<file path="config.mk">
export PLATFORM = ihp-sg13g2
export DESIGN_NAME = pool_2d_stream
export DESIGN_NICKNAME = d
export VERILOG_FILES = /design/src/rtl/pool_2d_stream.sv
export SDC_FILE = /design/constraint.sdc
export NUM_CORES = 1
export LEC_CHECK = 0
export ABC_AREA = 1
export BUFFER_PORTS_ARGS = -buffer_cell sg13g2_buf_2
export CAP_MARGIN = 40
export CORE_MARGIN = 24
export CORE_UTILIZATION = 62
export CTS_BUF_LIST = sg13g2_buf_2 sg13g2_buf_4 sg13g2_buf_8
export CTS_CLUSTER_SIZE = 6
export DETAILED_ROUTE_END_ITERATION = 10
export GPL_TIMING_DRIVEN = 0
export PLACE_DENSITY = 0.82
export SKIP_LAST_GASP = 1
export SLEW_MARGIN = 20
export SYNTH_ARGS = -nofsm -noshare
export SYNTH_HDL_FRONTEND = slang
export SYNTH_SLANG_ARGS = --single-unit
</file>
<file path="constraint.sdc">
create_clock -name clk -period 5.4 [get_ports clk]
set_clock_uncertainty 0.1 [all_clocks]
set_input_delay 1.08 -clock clk [delete_from_list [all_inputs] [get_ports clk]]
set_output_delay 1.08 -clock clk [all_outputs]
set_load 0.05 [all_outputs]
</file>
<file path="src/rtl/pool_2d_stream.sv">
// Streaming KxK pooling (max or floor-average), stride K, NFMAPS channels in parallel.
// Latency: one pooled pixel registered the cycle after the window-completing beat.
// Backpressure: in_ready = !out_valid || out_ready; a stalled result freezes all state.
module pool_2d_stream #(
    parameter int NBITS    = 8,
    parameter int NFMAPS   = 4,
    parameter int KER_SIZE = 2,
    parameter int IMG_W    = 8,
    parameter int IMG_H    = 8
) (
    input  logic                    clk,
    input  logic                    rstn,
    input  logic                    mode,
    input  logic                    in_valid,
    output logic                    in_ready,
    input  logic [NBITS*NFMAPS-1:0] in_act,
    output logic                    out_valid,
    input  logic                    out_ready,
    output logic [NBITS*NFMAPS-1:0] out_act,
    output logic                    out_last
);
    localparam int KK       = KER_SIZE * KER_SIZE;
    localparam int ACC_BITS = NBITS + $clog2(KK);
    localparam int NCOLS    = IMG_W / KER_SIZE;
    localparam int KW       = $clog2(KER_SIZE);
    localparam int CW       = (NCOLS > 1) ? $clog2(NCOLS) : 1;
    localparam int RW       = (IMG_H > 1) ? $clog2(IMG_H) : 1;
    localparam logic signed [ACC_BITS-1:0] KK_S = ACC_BITS'(KK);

    typedef logic signed [ACC_BITS-1:0] acc_t;

    logic [KW-1:0] h_cnt, v_cnt;
    logic [CW-1:0] col_idx;
    logic [RW-1:0] row;
    logic          frame_mode, cur_mode;
    logic          in_fire, first_px, seg_end, win_done, frame_end;
    acc_t          h_acc   [NFMAPS];
    acc_t          row_buf [NCOLS][NFMAPS];
    acc_t          h_val   [NFMAPS];
    acc_t          v_val   [NFMAPS];
    logic [NBITS*NFMAPS-1:0] result;

    function automatic acc_t sext(input logic signed [NBITS-1:0] v);
        return acc_t'(v);
    endfunction

    function automatic acc_t fold(input logic avg, input acc_t a, input acc_t b);
        if (avg)
            return a + b;
        return (a > b) ? a : b;
    endfunction

    // Division truncates toward zero; step negative non-exact quotients down to get floor.
    function automatic logic [NBITS-1:0] avg_div(input acc_t s);
        acc_t q, r;
        q = s / KK_S;
        r = s - q * KK_S;
        if (r != '0 && s < 0)
            q = q - acc_t'(1);
        return q[NBITS-1:0];
    endfunction

    assign in_ready  = !out_valid || out_ready;
    assign in_fire   = in_valid && in_ready;
    assign first_px  = (h_cnt == '0) && (col_idx == '0) && (row == '0);
    assign cur_mode  = first_px ? mode : frame_mode;
    assign seg_end   = (h_cnt == KW'(KER_SIZE - 1));
    assign win_done  = seg_end && (v_cnt == KW'(KER_SIZE - 1));
    assign frame_end = win_done && (col_idx == CW'(NCOLS - 1)) && (row == RW'(IMG_H - 1));

    always_comb begin
        result = '0;
        for (int i = 0; i < NFMAPS; i++) begin
            h_val[i] = (h_cnt == '0) ? sext(in_act[i*NBITS +: NBITS])
                                     : fold(cur_mode, h_acc[i], sext(in_act[i*NBITS +: NBITS]));
            v_val[i] = (v_cnt == '0) ? h_val[i] : fold(cur_mode, row_buf[col_idx][i], h_val[i]);
            result[i*NBITS +: NBITS] = cur_mode ? avg_div(v_val[i]) : v_val[i][NBITS-1:0];
        end
    end

    always_ff @(posedge clk or negedge rstn) begin
        if (!rstn) begin
            h_cnt      <= '0;
            v_cnt      <= '0;
            col_idx    <= '0;
            row        <= '0;
            frame_mode <= 1'b0;
            out_valid  <= 1'b0;
            out_last   <= 1'b0;
            out_act    <= '0;
        end else begin
            if (in_fire) begin
                if (first_px)
                    frame_mode <= mode;
                if (seg_end) begin
                    h_cnt <= '0;
                    if (col_idx == CW'(NCOLS - 1)) begin
                        col_idx <= '0;
                        v_cnt   <= (v_cnt == KW'(KER_SIZE - 1)) ? '0 : v_cnt + 1'b1;
                        row     <= (row == RW'(IMG_H - 1)) ? '0 : row + 1'b1;
                    end else begin
                        col_idx <= col_idx + 1'b1;
                    end
                end else begin
                    h_cnt <= h_cnt + 1'b1;
                end
            end
            // A new result may replace one being consumed in the same edge.
            if (in_fire && win_done) begin
                out_valid <= 1'b1;
                out_act   <= result;
                out_last  <= frame_end;
            end else if (out_ready) begin
                out_valid <= 1'b0;
                out_last  <= 1'b0;
            end
        end
    end

    // Datapath storage is always loaded before use within a frame, so it carries no reset.
    always_ff @(posedge clk) begin
        if (in_fire) begin
            for (int i = 0; i < NFMAPS; i++) begin
                h_acc[i] <= h_val[i];
                if (seg_end && !win_done)
                    row_buf[col_idx][i] <= v_val[i];
            end
        end
    end
endmodule

</file>
* Yosys cells after proc, flatten, opt, wreduce, memory -nomap -nowiden
Memory sizes are Yosys's and may differ from the RTL's. Cells that the tools add are included.
Operators by class: multiplexer cells 54, add/sub/neg operators 24, magnitude comparators 12, bitwise operators 5, eq/ne operators 2, reductions and logical operators 28
Operator list (number):
- 2-to-1 mux 10 bit | 32
- 2-to-1 mux 8 bit | 8
- adder 10 bit | 4
- adder 10 x 8 -> 10 bit | 4
- greater-than comparator 10 bit | 4
- greater-than comparator 10 x 8 -> 1 bit | 4
- < comparator 10 x 1 -> 1 bit (second input constant) | 4
- nonzero test 10 bit | 4
- subtractor 10 bit | 4
- adder 8 x 1 -> 8 bit | 4
- subtractor 8 x 2 -> 8 bit (second input constant) | 4
- logical AND 1 bit | 12
- 2-to-1 mux 1 bit | 12
- OR reduction 2 bit | 4
- bitwise AND 1 bit | 4
- adder 3 x 1 -> 3 bit (second input constant) | 1
- == test 3 bit (second input constant) | 1
- logical NOT 3 bit | 1
- 2-to-1 mux 3 bit | 1
- AND reduction 3 bit | 1
- adder 1 bit (second input constant) | 2
- adder 2 x 1 -> 2 bit (second input constant) | 1
- == test 2 bit (second input constant) | 1
- logical NOT 1 bit | 2
- other kinds (6) | 6
Storage, ports and cells: memories kept 2, word-level logic and storage cells 135, input bits 37, output and inout bits 35, RAM bits 200, register bits 42
Memories:
- row_buf | depth 4, width 40, rd ports 1, clocked after memory_dff 0, write ports 1, RTL line 38 | acc_t row_buf [NCOLS][NFMAPS];
- h_acc | depth 4, width 10, rd ports 4, clocked after memory_dff 0, write ports 4, RTL line 37 | acc_t h_acc [NFMAPS];

* Logic depth before layout (Yosys ltp)
Gate-level depths: netlist (run 1).
depth after elaboration 19, mapped depth 43

* Worst setup path after synthesis (run 1)
No wires, ideal clock.
path type in2reg, from input in_act[25], to register out_act[27], buffers on the path 5, setup slack 1.710 ns, cell stages on the path 34, arrival 3.472 ns, path through xor2_1 > inv_2 > o21ai_1 > nand2_2 > o21ai_1 > nand2_2 > o21ai_1 > nand2_2 > o21ai_1 > nand2_2 > o21ai_1 > nand2_2 > o21ai_1 > and2_2 > buf_8 > o21ai_1 > nand2_1 > xnor2_1 > o21ai_1 > buf_2 > nor2_2 > nand2b_2 > nor2_2 > a21oi_2 > buf_8 > nand2_2 > buf_8 > a21oi_1 > nand2_2 > nand3_1 > buf_8 > nand2_2 > nand3_1 > nand2_1
Between the ends: cells in the longest elaborated chain, start to end 16, elaborated cells between the ends (all ways) 22
RTL lines:
- start: declaration | RTL line 16 | input logic [NBITS*NFMAPS-1:0] in_act,
- adder 10 x 8 -> 10 bit / greater-than comparator 10 x 8 -> 1 bit (equally long branches) | RTL line 49, 50
- 2-to-1 mux 10 bit, on equally long branches | RTL line 48, 50
- 2-to-1 mux 10 bit | RTL line 50 | return (a > b) ? a : b;
- 2-to-1 mux 10 bit (*) | RTL line 74 | h_val[i] = (h_cnt == '0) ? sext(in_act[i*NBITS +: NBITS])
- adder 10 bit / greater-than comparator 10 bit (equally long branches) | RTL line 49, 50
- 2-to-1 mux 10 bit, on equally long branches | RTL line 48, 50
- 2-to-1 mux 10 bit | RTL line 50
- 2-to-1 mux 10 bit (*) | RTL line 76 | v_val[i] = (v_cnt == '0) ? h_val[i] : fold(cur_mode, row_buf[col_idx][i], h_val[i]);
- OR reduction 2 bit (no line)
- bitwise AND 1 bit (no line)
- adder 8 x 1 -> 8 bit (no line)
- subtractor 10 bit | RTL line 57 | r = s - q * KK_S;
- nonzero test 10 bit | RTL line 58 | if (r != '0 && s < 0)
- logical AND 1 bit | RTL line 58
- 2-to-1 mux 8 bit | RTL line 58
- 2-to-1 mux 8 bit (*) | RTL line 77 | result[i*NBITS +: NBITS] = cur_mode ? avg_div(v_val[i]) : v_val[i][NBITS-1:0];
- end signal: assignment | RTL line 111 | out_act <= result;
- end: declaration | RTL line 19 | output logic [NBITS*NFMAPS-1:0] out_act,
Mark *: on every way between the ends. The rest lies on a longest branch, timed or not. The select of a mux whose other input is x is not followed. A chain may end at the register's enable or synchronous reset.

* Final worst setup path (run 1)
from input mode, to register out_act[23]
Between the ends: cells in the longest elaborated chain, start to end 16, elaborated cells between the ends (all ways) 20
RTL lines:
- start: declaration | RTL line 13 | input logic mode,
- 2-to-1 mux 1 bit (*)
- 2-to-1 mux 1 bit | RTL line 48 | if (avg)
- 2-to-1 mux 10 bit | RTL line 50
- 2-to-1 mux 10 bit | RTL line 74
- adder 10 bit / greater-than comparator 10 bit (equally long branches) | RTL line 49, 50
- 2-to-1 mux 10 bit, on equally long branches | RTL line 48, 50
- 2-to-1 mux 10 bit | RTL line 50
- 2-to-1 mux 10 bit | RTL line 76
- OR reduction 2 bit (no line)
- bitwise AND 1 bit (no line)
- adder 8 x 1 -> 8 bit (no line)
- subtractor 10 bit | RTL line 57
- nonzero test 10 bit | RTL line 58
- logical AND 1 bit | RTL line 58
- 2-to-1 mux 8 bit | RTL line 58
- 2-to-1 mux 8 bit (*) | RTL line 77
Marks and branches as above.

==> reports/metrics.yaml, run 1 <==
placement:
  routabilityCongestion: 0.496
  io_buffer_count: 56
  dpl.hpwl_mm: 66.3
drt:
  dr_wl_metal3_mm: 34.5
  post_drt_wl_per_cell_um: 29.0
  drt-initial-drc-count: 1428
  wl_metal4_mm: 9.02
  drc: 0
  postRouteWirelength_mm: 82.4
  via_count: 17900
  ant_nets: 0
  drt-pass1-iter-count: 5
  wl_metal2_mm: 38.8
  via_per_inst: 6.30
cts:
  clk_pin_slew_ns: 0.03
  clk_latency_ns: 0.31
  cts_root_buffer: "buf_8"
  cts_tree: "built"
  numCtsBuffers: 50
  htreeDepth: 3
  clock_path_buffers: 3
  cts_resized: 0
  clock_sinks: 242
  post_cts.repair.setup_buffers: 0
  hold_buffers: 0
global_route:
  grt_use_total: 0.140
  grt-ovfl-total: 0
  antenna_found_initial: 0
  grt_start_max_net_pins: 9
  grt_pass1_vias: 17100
  grt_pass1_wl_mm: 123
finish:
  area.growth.synth_to_final_pct: 12.8
  final_common_cell: "nand2_1"
  nets: 2877
  multi_input_area_um2: 16300
  fillCellCount: 2548
  diodes: 0
  layout_common_cells: "nand2_1, a21oi_1, dfrbpq_1, nor2_1, tiehi"
  drive_gt1_frac: 0.145
  final-seq-area_um2: 11900
yosys:
  ys.warnings.count: 1
  yosys.area.top_type: "dfrbpq_1"
  netlist-cell-type-count: 38
  ys_ff_latch: 242
  synth_top_cell_area_share: 0.370
  synth_xor_area_frac: 0.0308
  synth-compound-area-share: 0.139
  muxShareOfSynthArea: 0.0300
  ys_top_cells_by_area: "dfrbpq_1, nand2_1, a21oi_1"
  syn_area_um2: 32000
  syn_area_per_cell_um2: 13.2
  yosys_most_used_dff: "dfrbpq_1"
  yosysSeqAreaShare: 0.370
  synth_comb_area_leader: "simple AND/OR/NAND/NOR gates"
  synthCells: 2423
  synthSimpleGateAreaFrac: 0.311
setup_path:
  start_kind: "primary input"
  crit_fanout: 8
  crit_arrival_ns: 5.13
  critPathCaptureType: "register"
  criticalPathCategory: "in2reg"
  max_stage_delay_ns: 0.27
  critPathSlowestCell: "buf_1"
  required_ns: 5.48
  r2r_slack_ns: 0.43
timing:
  slew_headroom: 0.831
  rsz0062_at_grt: "false"
  tightest_slew_ns: 0.423
  drv_slew: 0
  period_share: 0.935
  fanout_violations: 0
  post-route-min-period_ns: 5.05
  hold_violations: 0
  fmax_ghz: 0.198
  setup_viol: 0
  setup-tns-final_ns: 0
floorplanning:
  die_h_um: 275
  die_area_um2: 75800
  core-area_um2: 50600
  ios: 72
  start_util: 0.633
  die_w_um: 275
  n_tap_cell: 0
  rows: 59
min_path:
  hp-class: "reg2reg"
outcome:
  outcome: "finished, final reports clean"
flow_run:
  maxCapViolCount: 0
## routing by layer
layer   GRT usage  share of wire
Metal2      0.348           0.47
Metal3      0.209           0.42
Metal4     0.0198           0.11
Metal5          0         0.0015
## through the flow
| step | hold slack (ns) | setup slack, ns | area [um^2] | std cells | utilization |
|---|---|---|---|---|---|
| after floorplan | 0.164 | 1.71 | 33500 | 2622 | - |
| after global placement | 0.178 | 1.22 | 34000 | 2678 | 0.671 |
| after detailed placement | 0.184 | 0.0860 | 34800 | 2788 | 0.687 |
| after CTS | 0.195 | 0.397 | 36100 | 2846 | 0.714 |
| after global routing | 0.204 | 0.102 | 36100 | 2846 | 0.714 |
| final | 0.194 | 0.350 | 36100 | 2846 | 0.714 |
## Yosys cell counts (11+ instances only)
cell and n:
buf_1 89, nor2_1 232, a21oi_1 258, nor2b_1 14
nand2b_1 48, nand2_1 508, buf_4 39, and2_1 19
buf_8 37, nand2_2 131, nand2b_2 11, mux2_1 53
xor2_1 33, and3_1 34, a22oi_1 51, nand3_1 148
inv_1 177, xnor2_1 35, buf_2 39, o21ai_1 136
dfrbpq_1 242
## logic make-up (layout without fill, tap and decap cells)
kind of cell,Yosys count,in the layout
and+or+nand+nor,1189,1189
AOI/OAI and AO/OA,467,467
buffers and inverters,403,627
DFF,242,242
xor gates and xnor gates,68,68
muxes,53,53
other,1,200
## critical path, delay by kind of cell
kind            cells  cell delay (ns)
compound gates      1             0.09
simple gates       16             1.39
buf+inv            15             2.58
## registers in the layout, indices dropped and copies added (netlist names)
register / cells
col_idx: 2
frame_mode: 1
h_acc: 40
h_cnt: 1
out_act: 32
out_last: 1
out_valid: 1
row: 3
row_buf: 160
v_cnt: 1
## path summary, 6_finish.rpt
check	cells after the start	start	to
worst max-delay path	32	mode	out_act[23]
worst min-delay path	2	out_act[2]	out_act[2]
worst max register to register	34	h_cnt	out_act[23]
worst min register to register	2	out_act[2]	out_act[2]
max in group asynchronous	5	rstn	out_act[4]
min in group asynchronous	2	rstn	out_act[20]
## layout make-up
type	instances	share of cell area
buffer	211	0.0754
clock buffer	57	0.0372
tie	200	0.0402
sequential	242	0.328
timing repair buffer	166	0.0362
multi-input combinational	1777	0.452
clock inverter	1	0.000301
inverter	192	0.0307
Power of run 1 is left out: the tool's default activity adds up to more than one toggle a clock period on the data nets, which glitch-free logic cannot reach.
==> run 2: changes to the inputs <==
--- a/config.mk
+++ b/config.mk
@@ -14,6 +14,7 @@
 export CTS_CLUSTER_SIZE = 6
 export DETAILED_ROUTE_END_ITERATION = 10
 export GPL_TIMING_DRIVEN = 0
+export MAX_ROUTING_LAYER = Metal4
 export PLACE_DENSITY = 0.82
 export SKIP_LAST_GASP = 1
 export SLEW_MARGIN = 20
==> reports/metrics.yaml, run 2 (same netlist as run 1, synthesis figures left out) <==
timing:
  post-route-min-period_ns: 5.07  # +0.0162 ns
  period_share: 0.938  # +0.00300
  tightest_slew_ns: 0.458  # +0.0349 ns
  setup-tns-final_ns: 0  # unchanged
  slew_headroom: 0.817  # -0.0139
  rsz0062_at_grt: "false"
  setup_viol: 0  # unchanged
  drv_slew: 0  # unchanged
  hold_violations: 0  # unchanged
  fmax_ghz: 0.197  # -0.32%
  fanout_violations: 0  # unchanged
setup_path:
  start_kind: "primary input"
  crit_buf_inv: 16  # +1
  worstReg2RegStart: "h_cnt"
  r2r_cells: 35  # +2.9%
  crit_arrival_ns: 5.15  # +0.02 ns
  startpoint: "mode"
  crit_fanout: 8  # unchanged
  critPathCaptureType: "register"
  criticalPathCategory: "in2reg"
  cp_top_family: "buffers and inverters"
  required_ns: 5.48  # about the same
  max_stage_delay_ns: 0.27  # about the same
  path_depth: 33  # +3.1%
  critPathSlowestCell: "buf_1"
cts:
  cts_root_buffer: "buf_8"
  clock_path_buffers: 3  # unchanged
  post_cts.repair.setup_buffers: 0  # unchanged
  hold_buffers: 0  # unchanged
  cts_tree: "built"
  clk_pin_slew_ns: 0.03  # about the same
  cts_resized: 0  # unchanged
  numCtsBuffers: 50  # unchanged
  clk_latency_ns: 0.31  # about the same
  htreeDepth: 3  # unchanged
  clock_sinks: 242  # unchanged
drt:
  ant_nets: 0  # unchanged
  postRouteWirelength_mm: 82.5  # +0.11%
  via_per_inst: 6.34  # +0.63%
  via_count: 18100  # +0.63%
  drc: 0  # unchanged
  drt-pass1-iter-count: 5  # unchanged
  drt-initial-drc-count: 1427  # -0.070%
  post_drt_wl_per_cell_um: 29.0  # +0.11%
floorplanning:
  die_w_um: 275  # unchanged
  ios: 72  # unchanged
  die_area_um2: 75800  # unchanged
  n_tap_cell: 0  # unchanged
  core-area_um2: 50600  # unchanged
  rows: 59  # unchanged
  die_h_um: 275  # unchanged
  start_util: 0.633  # unchanged
finish:
  diodes: 0  # unchanged
  largest_reg_flops: 160  # unchanged
  fillCellCount: 2548  # unchanged
  reg.largest.list: "row_buf: 160 flops, h_acc: 40 flops, out_act: 32 flops"
  drive_gt1_frac: 0.145  # unchanged
  final_common_cell: "nand2_1"
  nets: 2877  # unchanged
  multi_input_area_um2: 16300  # unchanged
  area.growth.synth_to_final_pct: 12.8  # unchanged
  top_register: "row_buf"
  layout_common_cells: "nand2_1, a21oi_1, dfrbpq_1, nor2_1, tiehi"
  final-seq-area_um2: 11900  # unchanged
global_route:
  antenna_found_initial: 0  # unchanged
  grt_start_max_net_pins: 9  # unchanged
  top_usage_layer: "Metal2"
  grtUsagemetal2: 0.348  # -0.000506
  grt_pass1_wl_mm: 124  # +0.29%
  grt_use_total: 0.194  # +0.0537
  metal3_usage: 0.209  # about the same
  grt_pass1_vias: 17300  # +0.77%
  grt-ovfl-total: 0  # unchanged
  grt_use_metal4: 0.0205  # +0.000675
placement:
  routabilityCongestion: 0.612  # +24%
  dpl.hpwl_mm: 66.3  # unchanged
  io_buffer_count: 56  # unchanged
outcome:
  outcome: "finished, final reports clean"
min_path:
  min-delay-start: "out_act[8]"
  hp-class: "reg2reg"
  hold_depth: 2  # unchanged
flow_run:
  maxCapViolCount: 0  # unchanged
-- run 2: path summary, 6_finish.rpt --
path | endpoint | slack [ns]
setup / recovery | out_act[17] | 0.33
hold / removal | out_act[8] | 0.19
setup reg to reg | out_act[17] | 0.42
hold reg to reg | out_act[8] | 0.19
max in group asynchronous | out_act[4] | 3.39
min in group asynchronous | out_act[20] | 1.08
-- run 2: cell type report --
| class | instances | area share |
|---|---|---|
| Tie cell | 200 | 0.0402 |
| Multi-Input combinational cell | 1777 | 0.452 |
| Inverter | 192 | 0.0307 |
| Timing Repair Buffer | 166 | 0.0362 |
| Buffer | 211 | 0.0754 |
| Sequential cell | 242 | 0.328 |
| Clock inverter | 1 | 0.000301 |
| Clock buffer | 57 | 0.0372 |
-- run 2: per-stage QoR --
step | hold WS, ns | utilization | area [um^2] | worst slack, ns | instances
6_report | 0.195 | 0.714 | 36100 | 0.334 | 2846
5_1_grt | 0.204 | 0.714 | 36100 | 0.101 | 2846
4_1_cts | 0.195 | 0.714 | 36100 | 0.397 | 2846
3_5_place_dp | 0.184 | 0.687 | 34800 | 0.0860 | 2788
3_3_place_gp | 0.178 | 0.671 | 34000 | 1.22 | 2678
2_1_floorplan | 0.164 | - | 33500 | 1.71 | 2622
-- run 2: tightest hold or removal path, cell delays in order, from the launching register on --
cell and delay, ns:
dfrbpq_1 0.18, nand2_1 0.04, nand2_1 0.04
-- run 2: metal layers --
metal   wire length (um)  up-vias
Metal4              9650        0
Metal2             38200     8333
Metal3             34700     1075
Metal5                 0        -
Metal1                 -     8642
Power of run 2 is left out for the same reason.
==> run 3: changes to the inputs <==
--- a/config.mk
+++ b/config.mk
@@ -5,7 +5,6 @@
 export SDC_FILE = /design/constraint.sdc
 export NUM_CORES = 1
 export LEC_CHECK = 0
-export ABC_AREA = 1
 export BUFFER_PORTS_ARGS = -buffer_cell sg13g2_buf_2
 export CAP_MARGIN = 40
 export CORE_MARGIN = 24
@@ -15,7 +14,7 @@
 export DETAILED_ROUTE_END_ITERATION = 10
 export GPL_TIMING_DRIVEN = 0
 export MAX_ROUTING_LAYER = Metal4
-export PLACE_DENSITY = 0.82
+export PLACE_DENSITY = 0.81
 export SKIP_LAST_GASP = 1
 export SLEW_MARGIN = 20
 export SYNTH_ARGS = -nofsm -noshare
==> reports/metrics.yaml, run 3 <==
timing:
  slew_headroom: 0.814  # -0.00297
  period_share: 0.957  # +0.0191
  post-route-min-period_ns: 5.17  # +0.103 ns
  whs_ns: 0.186  # -0.00842 ns
  hold_violations: 0  # unchanged
  fmax_ghz: 0.193  # -2.0%
  drv_slew: 0  # unchanged
  setup-tns-final_ns: 0  # unchanged
  fanout_violations: 0  # unchanged
  setup_viol: 0  # unchanged
  rsz0062_at_grt: "false"
  tightest_slew_ns: 0.466  # +0.00746 ns
yosys:
  syn_area_um2: 35700  # +11%
  yosysMostFrequentCell: "o21ai_1"
  yosys.area.top_type: "dfrbpq_1"
  yosysSeqAreaShare: 0.332  # -0.0377
  synthCells: 2550  # +5.2%
  netlist-cell-type-count: 38  # unchanged
  ys.warnings.count: 1  # unchanged
  ys_ff_latch: 242  # unchanged
  synth_top_cell_area_share: 0.332  # -0.0377
  ys_top_cells_by_area: "dfrbpq_1, o21ai_1, mux2_1"
  synth_common_cells: "o21ai_1, nand2_1, dfrbpq_1"
  syn_area_per_cell_um2: 14.0  # +5.8%
  yosys_most_used_dff: "dfrbpq_1"
global_route:
  antenna_found_initial: 0  # unchanged
  grt_pass1_wl_mm: 146  # +18%
  grt_start_max_net_pins: 9  # unchanged
  grt-ovfl-total: 0  # unchanged
  grt_pass1_vias: 20000  # +16%
  grt_use_total: 0.210  # +0.0160
min_path:
  min-delay-start: "row_buf[3][33]"
  hp-class: "reg2reg"
drt:
  via_count: 20900  # +16%
  drc: 0  # unchanged
  ant_nets: 0  # unchanged
  drt-initial-drc-count: 1947  # +36%
  drt-pass1-iter-count: 5  # unchanged
  post_drt_wl_per_cell_um: 32.8  # +13%
  wl_metal2_mm: 42.0  # +10%
  via_per_inst: 6.97  # +9.9%
  postRouteWirelength_mm: 98.5  # +19%
  dr_wl_metal3_mm: 43.7  # +26%
  wl_metal4_mm: 12.7  # +32%
finish:
  top_register: "row_buf"
  reg.largest.list: "row_buf: 160 flops, h_acc: 40 flops, out_act: 32 flops"
  diodes: 0  # unchanged
  largest_reg_flops: 160  # unchanged
  drive_gt1_frac: 0.0904  # -0.0547
  fillCellCount: 2723  # +6.9%
  layout_common_cells: "buf_1, o21ai_1, nand2_1, dfrbpq_1, tiehi"
  final_common_cell: "buf_1"
  area.growth.synth_to_final_pct: 12.0
  nets: 3028  # +5.2%
outcome:
  outcome: "finished, final reports clean"
placement:
  routabilityCongestion: 0.642  # +4.9%
  io_buffer_count: 40  # -29%
  dpl.hpwl_mm: 78.6  # +19%
setup_path:
  critPathCaptureType: "register"
  path_cells: "buf_2, and3_1, buf_1, nor2_2, buf_8, buf_1, buf_2, buf_1, buf_1, buf_1, buf_1, buf_1, buf_1, buf_1, buf_1, buf_1, nand2_1, buf_1, buf_1, o21ai_1"
  max_stage_delay_ns: 0.32  # +0.05 ns
  required_ns: 5.46  # -0.02 ns
  critPathSlowestCell: "buf_1"
  worstReg2RegStart: "h_cnt"
  start_kind: "primary input"
  crit_top_cell: "buf_1"
  startpoint: "mode"
  criticalPathCategory: "in2reg"
  crit_arrival_ns: 5.23  # +0.08 ns
  crit_fanout: 8  # unchanged
floorplanning:
  die_h_um: 288  # +4.6%
  die_area_um2: 82900  # +9.3%
  ios: 72  # unchanged
  die_w_um: 288  # +4.6%
  core-area_um2: 56100  # +11%
  start_util: 0.635  # +0.00280
  rows: 62  # +5.1%
  n_tap_cell: 0  # unchanged
cts:
  cts_resized: 0  # unchanged
  post_cts.repair.setup_buffers: 0  # unchanged
  numCtsBuffers: 50  # unchanged
  clk_latency_ns: 0.31  # about the same
  clock_sinks: 242  # unchanged
  clk_pin_slew_ns: 0.03  # about the same
  htreeDepth: 3  # unchanged
  cts_tree: "built"
  hold_buffers: 0  # unchanged
  clock_path_buffers: 3  # unchanged
  cts_root_buffer: "buf_8"
flow_run:
  maxCapViolCount: 0  # unchanged
==> run 3: changes by cell type in the layout (fill, tap and decap cells not counted), moves of 68 or more <==
cell      delta
o21ai_1    +164
nand2_1    -241
buf_1      +164
nand2_2    -129
nand3_1     -68
inv_1       -70
a21oi_1    -110
a221oi_1    +74
==> run 3: logic make-up (layout without fill, tap and decap cells) <==
group / count (synthesis) / count (layout) / share of synthesized area
muxes: 148 / 148 / 0.0966
and+or+nand+nor: 927 / 927 / 0.230
other: 1 / 200 / 0.000203
xor gates and xnor gates: 95 / 95 / 0.0387
buffers and inverters: 474 / 723 / 0.110
AOI/OAI and AO/OA: 663 / 663 / 0.192
DFF: 242 / 242 / 0.332
==> run 3: metrics by stage <==
stage	setup slack, ns	instances	utilization	area [um^2]
after floorplan	1.53	2749	-	37100
after global routing	0.179	2998	0.711	39900
after CTS	0.394	2998	0.711	39900
final	0.231	2998	0.711	39900
after global placement	1.10	2789	0.668	37500
after detailed placement	0.0819	2939	0.687	38600
==> run 3: final timing paths <==
kind,to,slack (ns),depth (start not counted)
min in group asynchronous,out_act[2],1.09,2
worst min-delay path,row_buf[3][33],0.19,2
max in group asynchronous,v_cnt,3.72,3
worst max-delay path,out_act[27],0.23,20
worst min register to register,row_buf[3][33],0.19,2
worst max register to register,out_act[27],0.41,21
==> run 3: layout make-up <==
type | count | area [um^2] | share of cell area
inverters | 108 | 591 | 0.0148
multi-input cells | 1833 | 19900 | 0.498
flip-flops and latches | 242 | 11900 | 0.297
clock buffers | 58 | 1370 | 0.0343
repair buffers | 190 | 1450 | 0.0363
tie cells | 200 | 1450 | 0.0363
clock inverters | 1 | 5.44 | 0.000136
plain buffers | 366 | 3330 | 0.0834
==> run 3: critical path, delay by kind of cell <==
family,cells,cell delay [ns]
AOI/OAI and AO/OA,1,0.16
buffers and inverters,16,3.48
and+or+nand+nor,3,0.49
==> run 3: layer usage <==
metal	track usage	vias up	share of wire
Metal5	-	-	0
Metal4	0.0266	0	0.13
Metal3	0.243	1484	0.44
Metal2	0.352	9635	0.43
Metal1	-	9773	-
Power of run 3 is left out for the same reason.
